--- src/rtl/fetch_ctrl.sv ---
// -----------------------------------------------------------------------------
// fetch_ctrl : instruction-fetch sequencer
//   Owns the PC and issues at most one fetch per cycle to a synchronous ROM.
//   The response (one cycle later) goes into a small FIFO. Decode drains the
//   FIFO through a valid/ready handshake. The block also handles redirects,
//   halt requests and misaligned redirect targets.
//
// Parameters
//   RESET_PC     first fetch address after reset
//   FIFO_DEPTH   instruction buffer entries (2..8)
//
// Ports
//   i_clk, i_rstn          clock, synchronous active-low reset
//   o_imem_req/o_imem_addr fetch request and its address (the PC register)
//   i_imem_rdata           ROM data, valid one cycle after o_imem_req
//   o_if_valid/i_if_ready  decode handshake
//   o_if_instr/o_if_pc     FIFO head instruction and its address (0 if empty)
//   i_redirect_valid/_pc   branch/jump redirect: flush and refetch
//   i_halt_req             level halt request
//   o_halted               in HALTED or ERROR (no fetch in flight)
//   o_misalign_err         sticky, set by a redirect target with pc[1:0]!=0
//
// Optional feature (macro FETCH_PERF_EN):
//   o_perf_fetched         counts FIFO pops
//   o_perf_stall           counts RUN cycles with no request and no halt
// -----------------------------------------------------------------------------
module fetch_ctrl #(
   parameter logic [31:0] RESET_PC   = 32'h0000_0000,
   parameter int unsigned FIFO_DEPTH = 2
) (
   input  logic        i_clk,
   input  logic        i_rstn,
   output logic        o_imem_req,
   output logic [31:0] o_imem_addr,
   input  logic [31:0] i_imem_rdata,
   output logic        o_if_valid,
   input  logic        i_if_ready,
   output logic [31:0] o_if_instr,
   output logic [31:0] o_if_pc,
   input  logic        i_redirect_valid,
   input  logic [31:0] i_redirect_pc,
   input  logic        i_halt_req,
   output logic        o_halted,
   output logic        o_misalign_err
`ifdef FETCH_PERF_EN
   ,
   output logic [31:0] o_perf_fetched,
   output logic [31:0] o_perf_stall
`endif
);

   localparam int unsigned   PW       = $clog2(FIFO_DEPTH);
   localparam int unsigned   CW       = $clog2(FIFO_DEPTH + 1);
   localparam logic [PW-1:0] LAST_PTR = PW'(FIFO_DEPTH - 1);
   localparam logic [CW-1:0] DEPTH_C  = CW'(FIFO_DEPTH);

   localparam logic [1:0] S_BOOT   = 2'd0;
   localparam logic [1:0] S_RUN    = 2'd1;
   localparam logic [1:0] S_HALTED = 2'd2;
   localparam logic [1:0] S_ERROR  = 2'd3;

   logic [1:0]    r_state;
   logic [1:0]    w_state_nxt;
   logic [31:0]   r_pc;
   logic          r_inflight;
   logic [31:0]   r_inflight_pc;
   logic          r_misalign;

   logic [31:0]   r_mem_instr [FIFO_DEPTH];
   logic [31:0]   r_mem_pc    [FIFO_DEPTH];
   logic [PW-1:0] r_rd_ptr;
   logic [PW-1:0] r_wr_ptr;
   logic [CW-1:0] r_count;

   logic          w_valid;
   logic          w_pop;
   logic          w_fifo_pop;
   logic          w_push;
   logic          w_redirect;
   logic          w_misalign;
   logic          w_room;
   logic          w_req;
   logic [CW:0]   w_occ;
   logic [CW:0]   w_lim;

   function automatic logic [PW-1:0] f_ptr_inc(input logic [PW-1:0] p);
      return (p == LAST_PTR) ? '0 : p + PW'(1);
   endfunction

   assign w_valid    = (r_count != '0);
   assign w_pop      = w_valid & i_if_ready;
   // ERROR ignores redirects entirely; it is left only through reset
   assign w_redirect = i_redirect_valid & (r_state != S_ERROR);
   assign w_misalign = w_redirect & (i_redirect_pc[1:0] != 2'b00);
   // a redirect drops the in-flight response and wins over a pop
   assign w_push     = r_inflight & ~w_redirect;
   assign w_fifo_pop = w_pop & ~w_redirect;

   // (count + inflight - pop) < DEPTH, rearranged to avoid underflow
   assign w_occ  = {1'b0, r_count} + {{CW{1'b0}}, r_inflight};
   assign w_lim  = {1'b0, DEPTH_C} + {{CW{1'b0}}, w_pop};
   assign w_room = (w_occ < w_lim);
   assign w_req  = (r_state == S_RUN) & ~i_halt_req & ~i_redirect_valid & w_room;

   always_comb begin
      w_state_nxt = r_state;
      case (r_state)
         S_BOOT:   w_state_nxt = S_RUN;
         // a same-cycle redirect kills the in-flight fetch, so halt may proceed
         S_RUN:    if (i_halt_req && (!r_inflight || w_redirect)) w_state_nxt = S_HALTED;
         S_HALTED: if (!i_halt_req) w_state_nxt = S_RUN;
         default:  w_state_nxt = S_ERROR;
      endcase
      if (w_misalign) w_state_nxt = S_ERROR;
   end

   always_ff @(posedge i_clk) begin
      if (!i_rstn) begin
         r_state       <= S_BOOT;
         r_pc          <= RESET_PC;
         r_inflight    <= 1'b0;
         r_inflight_pc <= '0;
         r_misalign    <= 1'b0;
         r_rd_ptr      <= '0;
         r_wr_ptr      <= '0;
         r_count       <= '0;
      end else begin
         r_state    <= w_state_nxt;
         r_inflight <= w_req;
         if (w_req) r_inflight_pc <= r_pc;
         if (w_redirect) r_pc <= i_redirect_pc;
         else if (w_req) r_pc <= r_pc + 32'd4;
         if (w_misalign) r_misalign <= 1'b1;
         if (w_redirect) begin
            r_rd_ptr <= '0;
            r_wr_ptr <= '0;
            r_count  <= '0;
         end else begin
            if (w_push)     r_wr_ptr <= f_ptr_inc(r_wr_ptr);
            if (w_fifo_pop) r_rd_ptr <= f_ptr_inc(r_rd_ptr);
            r_count <= r_count + {{(CW-1){1'b0}}, w_push} - {{(CW-1){1'b0}}, w_fifo_pop};
         end
      end
   end

   // storage needs no reset: the outputs are masked while the FIFO is empty
   always_ff @(posedge i_clk) begin
      if (w_push) begin
         r_mem_instr[r_wr_ptr] <= i_imem_rdata;
         r_mem_pc[r_wr_ptr]    <= r_inflight_pc;
      end
   end

   assign o_imem_req     = w_req;
   assign o_imem_addr    = r_pc;
   assign o_if_valid     = w_valid;
   assign o_if_instr     = w_valid ? r_mem_instr[r_rd_ptr] : '0;
   assign o_if_pc        = w_valid ? r_mem_pc[r_rd_ptr] : '0;
   assign o_halted       = (r_state == S_HALTED) | (r_state == S_ERROR);
   assign o_misalign_err = r_misalign;

`ifdef FETCH_PERF_EN
   logic [31:0] r_perf_fetched;
   logic [31:0] r_perf_stall;

   always_ff @(posedge i_clk) begin
      if (!i_rstn) begin
         r_perf_fetched <= '0;
         r_perf_stall   <= '0;
      end else begin
         if (w_fifo_pop) r_perf_fetched <= r_perf_fetched + 32'd1;
         if ((r_state == S_RUN) && !w_req && !i_halt_req) r_perf_stall <= r_perf_stall + 32'd1;
      end
   end

   assign o_perf_fetched = r_perf_fetched;
   assign o_perf_stall   = r_perf_stall;
`endif

endmodule

--- config.mk ---
export PLATFORM = asap7
export DESIGN_NAME = fetch_ctrl
export DESIGN_NICKNAME = d
export VERILOG_FILES = /design/src/rtl/fetch_ctrl.sv
export SDC_FILE = /design/constraint.sdc
export NUM_CORES = 1
export LEC_CHECK = 0
export BUFFER_PORTS_ARGS = -buffer_cell BUFx2_ASAP7_75t_R
export CAP_MARGIN = 20
export CORE_MARGIN = 1.5
export CORE_UTILIZATION = 57
export CORNER = BC
export DETAILED_ROUTE_END_ITERATION = 10
export GPL_TIMING_DRIVEN = 0
export PLACE_DENSITY = 0.85
export SLEW_MARGIN = 20
export SYNTH_ARGS = -nofsm -noshare
export SYNTH_HDL_FRONTEND = slang
export SYNTH_SLANG_ARGS = --single-unit
--- constraint.sdc ---
# times in ps, capacitances in fF
create_clock -name i_clk -period 317 [get_ports i_clk]
set_clock_uncertainty 20 [all_clocks]
set_input_delay 63.4 -clock i_clk [delete_from_list [all_inputs] [get_ports i_clk]]
set_output_delay 63.4 -clock i_clk [all_outputs]
set_load 0.5 [all_outputs]
==> Word-level counts from Yosys, hierarchy flattened <==
Memory sizes are Yosys's and may differ from the RTL's. A register that Yosys moved wholly into a read port is not among the register bits.
Cells that the tools add are included.
{ "word_totals": {"regBits": 72, "latchBits": 0, "ramBits": 128, "rom_bits": 0, "inputBits": 69, "out_inout_bits": 100, "wordCells": 62, "memories": 2} }
{ "op_classes": {"addsub": 7, "mul": 0, "n_div": 0, "magnitude_cmp": 1, "n_eq_ne": 6, "shift": 0, "muxes": 16, "n_bitwise": 13, "reduce_logical": 9} }
{ "memory_table": {"columns": ["name", "depth", "width", "read_ports", "rd_ports_with_merged_regs", "write_ports", "line_no", "rtl"], "rows": [
  ["r_mem_instr", 2, 32, 1, 1, 1, "69", "logic [31:0] r_mem_instr [FIFO_DEPTH];"],
  ["r_mem_pc", 2, 32, 1, 1, 1, "70", "logic [31:0] r_mem_pc [FIFO_DEPTH];"]
]} }
{ "op_table": {"columns": ["operator", "n"], "rows": [
  ["$mux W32", 4],
  ["$add A32 B3 Y32 const B", 1],
  ["$and A1 B1 Y1", 8],
  ["$mux W1", 8],
  ["$mux W2", 3],
  ["$pmux W2 S3", 1],
  ["$reduce_bool A2 Y1", 3],
  ["$eq A2 B2 Y1 const B", 2],
  ["$not A1 Y1", 4],
  ["$add A2 B1 Y3", 1],
  ["$add A2 B1 Y3 const A", 1],
  ["$lt A3 B3 Y1", 1],
  ["$ne A3 B2 Y1 const B", 1],
  ["$ne A3 B3 Y1 const B", 1],
  ["$add A1 B1 Y1 const B", 2],
  ["$add A2 B1 Y2", 1],
  ["$eq A2 B1 Y1 const B", 1],
  ["$logic_not A2 Y1", 1],
  ["$ne A2 B2 Y1 const B", 1],
  ["$reduce_and A2 Y1", 1],
  ["$reduce_or A2 Y1", 1],
  ["$sub A2 B1 Y2", 1],
  ["$logic_and A1 B1 Y1", 1],
  ["$logic_not A1 Y1", 1],
  ["2 further kinds", 2]
]} }

==> Longest topological paths before layout <==
Gate-level depths: netlist of the first run.
{ "logic_depth": {"depth_word": 7, "mapped_depth": 8, "depth_no_buf": 6} }

==> Least setup slack after synthesis of the first run <==
No wires, ideal clock.
{ "synth_timing": {"path_type": "input port to output port", "from": "input i_if_ready", "to": "output o_imem_req", "t_arrival_ps": 157.9, "required_time_ps": 233.6, "path_slack_ps": 75.7, "cell_stages": 5, "path_buffers": 1, "cell_sequence": "OR2x2 > AO22x1 > NAND2x1 > INVx1 > BUFx2"} }
{ "synth_between": {"elab_chain_len": 4} }
{ "synth_lines": {"columns": ["item", "line_no", "rtl"], "rows": [
  ["from (decl)", "37", "input logic i_if_ready,"],
  ["$and A1 B1 Y1", "91", "assign w_pop = w_valid & i_if_ready;"],
  ["$add A2 B1 Y3", "101", "assign w_lim = {1'b0, DEPTH_C} + {{CW{1'b0}}, w_pop};"],
  ["$lt A3 B3 Y1", "102", "assign w_room = (w_occ < w_lim);"],
  ["$and A1 B1 Y1", "103", "assign w_req = (r_state == S_RUN) & ~i_halt_req & ~i_redirect_valid & w_room;"],
  ["to (decl)", "33", "output logic o_imem_req,"]
]} }
Every way passes these cells.

==> Worst setup path in the final report of the first run <==
{ "layout_timing": {"from": "register r_count[0]", "to": "output o_imem_req"} }
{ "layout_between": {"elab_chain_len": 5, "word_cells_on_any_way": 6, "cone_classes": "add/sub: 2; order compare: 1; bitwise: 2; reduce/logical: 1"} }
{ "layout_lines": {"columns": ["item", "line_no", "rtl"], "rows": [
  ["from (decl)", "73", "logic [CW-1:0] r_count;"],
  ["from (signal assigned)", "141", "r_count <= r_count + {{(CW-1){1'b0}}, w_push} - {{(CW-1){1'b0}}, w_fifo_pop};"],
  ["$reduce_bool A2 Y1", "90", "assign w_valid = (r_count != '0);"],
  ["$and A1 B1 Y1", "91", null],
  ["$add A2 B1 Y3", "101", null],
  ["$lt A3 B3 Y1 *", "102", null],
  ["$and A1 B1 Y1 *", "103", null]
]} }
Every way passes the cells marked *; elsewhere a longest branch is shown, timed or not.

==> results of run 1 <==
## layout make-up
cell class	instances	area, um2
buffer	80	6.25
tap	112	3.27
timing repair buffer	266	19.5
clock buffer	40	5.79
sequential	201	58.6
multi-input combinational	651	65.6
inverter	108	4.74
fill	1181	68.1
## synthesized netlist by cell type (2+ instances only)
library cell	number
NAND2x1	134
OR3x2	3
AND2x2	84
NOR2x1	40
AND4x1	4
AO22x1	14
OA211x2	104
OR3x1	13
NOR2x2	2
OR2x2	3
AO21x1	72
OA31x2	3
OR5x1	2
OR4x2	5
AO32x1	13
OR4x1	9
OAI21x1	7
BUFx2	76
INVx1	108
AOI21x1	33
BUFx6f	3
XNOR2x2	5
NOR3x1	2
DFFHQNx1	201
AND3x1	18
AOI211x1	7
OA21x2	67
## through the flow
step	setup slack, ps	hold WS, ps	area [um2]	TNS (ps)	cells
finish	6.19	4.03	164	0	1458
CTS	-2.18	0.0852	162	-2.18	1430
global placement	19.1	16.3	151	0	1320
detailed placement	18.7	16.6	151	0	1320
floorplan	75.7	15.3	135	0	1040
global route	-1.25	0.278	164	-1.25	1458
## how the worst max path moves through the flow
stage            endpoint  cells after the start  slack [ps]       start
5_1_grt        o_imem_req                      6          -1  r_count[0]
6_report       o_imem_req                      6           6  r_count[0]
3_3_place_gp   o_imem_req                      7          19  i_if_ready
3_5_place_dp   o_imem_req                      7          19  i_if_ready
4_1_cts        o_imem_req                      6          -2  r_count[0]
2_1_floorplan  o_imem_req                      5          76  i_if_ready
## registers in the layout, summed over array words and instances (netlist names), 2 cells and up, named ones only
register       count
o_imem_addr       32
r_count            2
r_inflight_pc     32
r_mem_instr       64
r_mem_pc          64
r_state            2
## worst max-delay path: stages (launching register included)
cell      delay [ps]
DFFHQNx1          42
AO21x1            23
AO22x1            27
NAND2x1           17
INVx2             10
BUFx4f            19
BUFx2             17
## logic make-up (layout without fill, tap and decap cells)
kind of cell | count (synthesis) | count (layout) | share of synthesized area
compound gates | 325 | 325 | 0.266
buf+inv | 188 | 494 | 0.0799
xor+xnor | 6 | 6 | 0.00713
flops | 201 | 201 | 0.434
simple gates | 320 | 320 | 0.213
## power breakdown
group	internal [mW]	switching, mW	leakage [nW]
Combinational	0.241	0.158	74.9
Sequential	1.18	0.119	32.0
Clock	0.447	0.335	4.83
## timing repair
action | in CTS | in global routing
setup endpoints to repair | 1 | 51
hold buffers | 66 | 26
endpoints found under the hold margin | 77 | 26
setup buffers | 4 | 2
gates resized for setup | 8 | 2
## routing by layer
metal	vias to the layer above	global-route usage
M1	4094	-
M2	5494	0.246
M3	709	0.217
M4	96	0.0326
M5	0	0.0192
M6	0	0
M7	-	0
==> results.cfg, run 1 <==
[critical_path]
critical_path_class = register to primary output
cp.arrival_ps = 227
r2r_start = r_state[1]
end_kind = primary output
r2r_cells = 8
r2r-end = r_mem_pc[1][24]
rrSetupSlack_ps = 67
cp-start-kind = register
crit_required_ps = 234
cp_max_fo = 10

[cts]
cts_buffers = 23
clkSinkCount = 201
clk_pin_slew_ps = 13
cts_root_buf = BUFx4
cts_tree = done
clockBufferDepth = 3
clkLatencyLatePin_ps = 69
h-tree-depth = 1

[sta]
hold_viol = 0
tightest_slew_ps = 48.0
fin_crit_sh = 0.980
layout_min_cycle_time_ps = 311
setup_viol = 0
slew_violations = 0
max-slew-margin-rel = 0.850
max_freq_mhz = 3220
rsz0062_at_grt = yes

[floorplan]
fp.coreArea_um2 = 232
die_x_um = 18.4
io-pin-count = 169
fp.dieH_um = 18.4
start_util = 0.582
rows = 56
dieArea_um2 = 338

[synth]
synth_area_leader_cell = DFFHQNx1
postSynth.asyncResetShare = 0
syn_inst = 1040
syn_nets = 1109
synth_area_um2 = 135
ys_seq_area_frac = 0.434
synth-seq-cells = 201
synth_area_leaders = DFFHQNx1, OA211x2, NAND2x1
synth_ff_type = DFFHQNx1
yosysUniqueCellTypes = 35
syn_avg_cell_area_um2 = 0.130
synth_top_area_frac = 0.434
ys_warn_count = 1

[route]
vias = 10400
postRouteAntennaNets = 0
m4WireLength_um = 404
wl_m2_um = 1120
wl_um = 3130
wl_m3_um = 1520
drt-pass1-iter-count = 4
routed_via_density = 7.13
drc_errors = 0
dr.first_iter.drc_count = 218
top_layer_used = M5
wl_per_cell_um = 2.15

[cells_and_area]
area_growth_pct = 21.3
fin_nets = 1400
final_util = 0.706
drive_gt1_frac = 0.494
antenna_cells = 0
final_common_cell = BUFx2
mostFrequentLayoutCells = BUFx2, DFFHQNx1, NAND2x1

[global_routing]
grt_pass1_vias = 9470
grt_usage = 0.106
grt_pass1_wl_um = 4780
grt_overflow = 0
grt_max_degree = 13

[placement]
gp_congestion = 0.550
dp_hpwl_um = 2260
numPortBuffers = 168

[pwr]
power_density_nw_per_um2 = 15100
p_leak_nw = 112
finalPower_mw = 2.48
ir_drop_mv = 6.44

[hold_path]
hp-class = primary input to register
min_delay_path_depth = 3
min_from = i_redirect_pc[20]
min_to = o_imem_addr[20]

[run_status]
status = finished, final reports clean

[job]
max_cap_violations = 0
Note: power is estimated with default switching activity, not from simulation.
==> inputs of run 2 (changes only) <==
--- a/config.mk
+++ b/config.mk
@@ -7,12 +7,13 @@
 export LEC_CHECK = 0
 export BUFFER_PORTS_ARGS = -buffer_cell BUFx2_ASAP7_75t_R
 export CAP_MARGIN = 20
+export CORE_ASPECT_RATIO = 2
 export CORE_MARGIN = 1.5
-export CORE_UTILIZATION = 57
+export CORE_UTILIZATION = 55
 export CORNER = BC
 export DETAILED_ROUTE_END_ITERATION = 10
 export GPL_TIMING_DRIVEN = 0
-export PLACE_DENSITY = 0.85
+export PLACE_DENSITY = 0.83
 export SLEW_MARGIN = 20
 export SYNTH_ARGS = -nofsm -noshare
 export SYNTH_HDL_FRONTEND = slang
==> run 2 against run 1 <==
  * Wire length up 2.4%
  * Register-to-register slack worse by 3 ps
  * Non-clock buffer count down 65
  * Clock-buffer cell count shrank 23
  * Sequential share of layout area increased by 1.1 points
  * Clock power down 11%
  * Power fell by 4.1%
  * Maximum frequency increased by 0.54%
==> results.cfg, run 2 (synthesis gave the netlist of run 1 again) <==
[global_routing]
grt_usage = 0.106
use_m3 = 0.256
grt_use_m4 = 0.0254
grt_max_degree = 29
grt_pass1_wl_um = 4910
grt_overflow = 0
use_m2 = 0.194
grt.busiest_layer = M3
grt_pass1_vias = 9667

[cts]
clk_pin_slew_ps = 16
cts_buffers = 11
clockBufferDepth = 3
cts_tree = done
clkSinkCount = 201
cts_root_buf = BUFx8
h-tree-depth = 1
clkLatencyLatePin_ps = 59

[route]
wl_m3_um = 1790
m4WireLength_um = 294
routed_via_density = 7.10
postRouteAntennaNets = 0
vias = 10100
dr.first_iter.drc_count = 160
wl_um = 3200
drc_errors = 0
wl_m2_um = 999
drt-pass1-iter-count = 4
wl_per_cell_um = 2.26

[hold_path]
hp-class = primary input to register
min_delay_path_depth = 3

[job]
max_cap_violations = 0

[critical_path]
cp.arrival_ps = 226
end_kind = primary output
cp-start-kind = register
cp_max_fo = 10
crit_required_ps = 234
critical_path_class = register to primary output
r2r_cells = 7

[pwr]
comb_power_share = 0.161
switchingPower_mw = 0.598
ir_drop_mv = 11.2
p_leak_nw = 108
internal_power_mw = 1.78
finalPower_mw = 2.38
clock_power_share = 0.293
power_density_nw_per_um2 = 15000
p_seq_frac = 0.545
sw_frac_of_total = 0.252

[sta]
layout_min_cycle_time_ps = 309
max_freq_mhz = 3230
rsz0062_at_grt = no
hold_viol = 0
max-slew-margin-rel = 0.852
finalSetupTns_ps = 0
slew_violations = 0
setup_slack_ps = 7.85
setup_viol = 0
fin_hold_ws_ps = 5.80
tightest_slew_ps = 47.2
fin_crit_sh = 0.975

[floorplan]
dieArea_um2 = 354
io-pin-count = 169
start_util = 0.561
rows = 81
fp.dieH_um = 25.2
die_x_um = 14.1
fp.coreArea_um2 = 241

[placement]
dp_hpwl_um = 2530
gp_congestion = 0.564
numPortBuffers = 168
pre_cts_slack_ps = 18.0

[cells_and_area]
drive_gt1_frac = 0.459
final_util = 0.659
largestRegisters = r_mem_instr x64, r_mem_pc x64
area_growth_pct = 17.6
fin_nets = 1323
final_common_cell = BUFx2
antenna_cells = 0
mostFrequentLayoutCells = BUFx2, DFFHQNx1, NAND2x1

[run_status]
status = finished, final reports clean
-- run 2: area by class of cell --
type	instances	area, um2
inverters	108	4.74
clock buffers	17	4.26
fillers	1325	82.1
well taps	162	4.72
plain buffers	80	6.12
repair buffers	201	14.7
multi-input cells	651	65.6
flip-flops and latches	201	58.6
-- run 2: worst max-delay path, stage by stage (launching register included) --
cell and delay [ps]:
DFFHQNx2 51, AO21x1 23, AO22x1 27, NAND2x1 17, INVx2 9, BUFx4f 19, BUFx2 17
-- run 2: path summary, 6_finish.rpt --
check                         from         endpoint  slack, ps
hold / removal    i_redirect_pc[0]   o_misalign_err          6
setup / recovery        r_count[1]       o_imem_req          8
setup reg to reg        r_count[1]  o_imem_addr[28]         64
hold reg to reg     o_misalign_err   o_misalign_err         17
-- run 2: power groups by stage --
| stage | sequential (mW) | combinational, mW | clock (mW) |
|---|---|---|---|
| finish | 1.30 | 0.384 | 0.697 |
| global route | 1.30 | 0.403 | 0.722 |
| CTS | 1.30 | 0.383 | 0.699 |
| detailed placement | 1.33 | 0.372 | 0 |
| global placement | 1.33 | 0.366 | 0 |
| floorplan | 1.32 | 0.301 | 0 |
-- run 2: stage by stage --
stage	cells	cell area (um2)
floorplan	1040	135
global placement	1370	152
detailed placement	1370	152
CTS	1417	159
global route	1420	159
finish	1420	159
-- run 2: per-layer routing --
metal  part of all wire  vias to the layer above
M3                 0.56                      630
M5                0.036                        2
M4                0.092                      120
M6               0.0012                        0
M2                 0.31                     5394
M1                    -                     3929
M7                    0                        -
-- run 2: timing repair --
action                     CTS  global route
setup endpoints to repair    1             4
setup buffers                1             0
hold buffers                29             3
gates resized for setup      4             1
hold endpoints to repair    29             3
==> inputs of run 3 (changes only) <==
--- a/config.mk
+++ b/config.mk
@@ -9,11 +9,11 @@
 export CAP_MARGIN = 20
 export CORE_ASPECT_RATIO = 2
 export CORE_MARGIN = 1.5
-export CORE_UTILIZATION = 55
+export CORE_UTILIZATION = 57
 export CORNER = BC
 export DETAILED_ROUTE_END_ITERATION = 10
 export GPL_TIMING_DRIVEN = 0
-export PLACE_DENSITY = 0.83
+export PLACE_DENSITY = 0.77
 export SLEW_MARGIN = 20
 export SYNTH_ARGS = -nofsm -noshare
 export SYNTH_HDL_FRONTEND = slang
==> run 3 against run 2 <==
  * Worst hold slack got worse by 1.2 ps
  * Global-route usage up 0.31 points
  * First-iteration DRC count is 37% higher
  * Critical path depth did not move
  * Combinational power barely moved
  * Worst setup slack worse by 2.0 ps
  * Maximum frequency shrank 0.65%
  * Die area is 2.9% lower
  * Critical path type unchanged
  * Wire length decreased by 1.5%
  * Clock power down 2%
  * Critical endpoint is now o_if_pc[18]
==> results.cfg, run 3 (synthesis gave the netlist of run 1 again) <==
[run_status]
status = finished, final reports clean

[cts]
cts_buffers = 11
clkSinkCount = 201
clkLatencyLatePin_ps = 61
cts_tree = done
clockBufferDepth = 3
cts_root_buf = BUFx8
h-tree-depth = 1
clk_pin_slew_ps = 19

[cells_and_area]
final_util = 0.677
antenna_cells = 0
nFillCells = 1308
final_common_cell = BUFx2
regArea_um2 = 58.6
fin_nets = 1324
multi_input_area_um2 = 65.6
mostFrequentLayoutCells = BUFx2, DFFHQNx1, NAND2x1
largestRegisters = r_mem_instr x64, r_mem_pc x64
area_growth_pct = 17.6
drive_gt1_frac = 0.459

[floorplan]
rows = 80
fp.coreArea_um2 = 234
dieArea_um2 = 344
start_util = 0.576
io-pin-count = 169
die_x_um = 13.9
fp.dieH_um = 24.8

[global_routing]
grt_overflow = 0
grt_max_degree = 30
grt_pass1_wl_um = 4890
grt_pass1_vias = 9415
grt_usage = 0.109

[pwr]
power_density_nw_per_um2 = 14800
p_leak_nw = 108
internal_power_mw = 1.75
sw_frac_of_total = 0.258
switchingPower_mw = 0.609
comb_power_share = 0.162
p_seq_frac = 0.550
clock_power_share = 0.289
ir_drop_mv = 10.6

[hold_path]
min_from = i_redirect_pc[3]
min_to = o_imem_addr[3]
hp-class = primary input to register
min_delay_path_depth = 3

[sta]
fin_hold_ws_ps = 4.60
setup_slack_ps = 5.84
tightest_slew_ps = 48.4
rsz0062_at_grt = no
max_freq_mhz = 3210
max-slew-margin-rel = 0.849
setup_viol = 0
fin_crit_sh = 0.982
slew_violations = 0
hold_viol = 0
layout_min_cycle_time_ps = 311
finalSetupTns_ps = 0

[critical_path]
critPathSlowestCell = DFFHQNx1
critical_path_depth = 6
worst-path-buf-inv = 4
crit_required_ps = 234
cp-start-kind = register
r2r_cells = 7
end_kind = primary output
cp.arrival_ps = 228
slowest_delay_ps = 44
r2r_start = o_imem_addr[6]
cp_max_fo = 10
critical_path_class = register to primary output
rrSetupSlack_ps = 63
path_delay_family = buffers and inverters
crit_chain = BUFx3 > NAND2x1 > BUFx3 > BUFx2 > OA211x2 > BUFx2
r2r-end = o_imem_addr[27]

[placement]
pre_cts_slack_ps = 15.3
gp_congestion = 0.575
dp_hpwl_um = 2490
numPortBuffers = 168

[route]
drc_errors = 0
wl_um = 3160
wl_m2_um = 1070
routed_via_density = 7.04
wl_m3_um = 1730
drt-pass1-iter-count = 4
postRouteAntennaNets = 0
m4WireLength_um = 258
vias = 9986
wl_per_cell_um = 2.22
dr.first_iter.drc_count = 219

[job]
max_cap_violations = 0
==> run 3: cell types whose count changed in the layout (fill, tap and decap cells not counted) <==
| cell | delta |
|---|---|
| BUFx12 | -2 |
| BUFx2 | -1 |
| BUFx3 | +2 |
| CKINVDCx9p33 | +1 |
| DFFHQNx1 | +1 |
| DFFHQNx2 | -1 |
| INVx2 | -1 |
| INVx3 | +2 |
==> run 3: metal layers <==
metal,vias up,GRT usage,share of wire
M6,0,0,0
M4,95,0.0257,0.082
M7,-,0,0
M5,0,0.0269,0.031
M2,5419,0.212,0.34
M1,3931,-,-
M3,541,0.257,0.55
==> run 3: worst max path at each step <==
stage,from,slack [ps],end
after CTS,r_count[1],0.9,o_imem_req
after floorplan,i_if_ready,76,o_imem_req
final,r_count[1],6,o_if_pc[18]
after global placement,i_if_ready,15,o_imem_req
after global routing,r_count[1],1,o_if_pc[10]
after detailed placement,i_if_ready,15,o_imem_req
==> run 3: timing repair <==
item	in CTS	in global routing
hold buffers	32	0
endpoints found under the hold margin	32	0
setup endpoints to repair	1	51
setup buffers	2	1
gates resized for setup	2	2
==> run 3: worst register-to-register path: stages, from the launching register on <==
cell	delay (ps)
DFFHQNx1	46
OR5x1	39
BUFx6f	18
OR3x2	30
BUFx6f	18
OR3x1	35
OAI21x1	14
AO32x1	21
==> run 3: area by class of cell <==
cell class	count	share of cell area
buffer	79	0.0378
clock buffer	15	0.0241
clock inverter	2	0.00303
inverter	108	0.0299
multi-input combinational	651	0.413
sequential	201	0.369
tap	160	0.0294
timing repair buffer	203	0.0934
==> run 3: stage by stage <==
stage | instances | total power [mW] | cell area (um2)
3_5_place_dp | 1368 | 1.70 | 152
4_1_cts | 1419 | 2.36 | 159
6_report | 1419 | 2.36 | 159
3_3_place_gp | 1368 | 1.69 | 152
5_1_grt | 1419 | 2.41 | 159
2_1_floorplan | 1040 | 1.62 | 135
==> run 3: power by group through the flow <==
stage | Clock [mW] | Sequential (mW) | Combinational, mW
4_1_cts | 0.681 | 1.30 | 0.382
3_3_place_gp | 0 | 1.33 | 0.366
6_report | 0.680 | 1.30 | 0.381
5_1_grt | 0.703 | 1.30 | 0.401
2_1_floorplan | 0 | 1.32 | 0.301
3_5_place_dp | 0 | 1.33 | 0.370
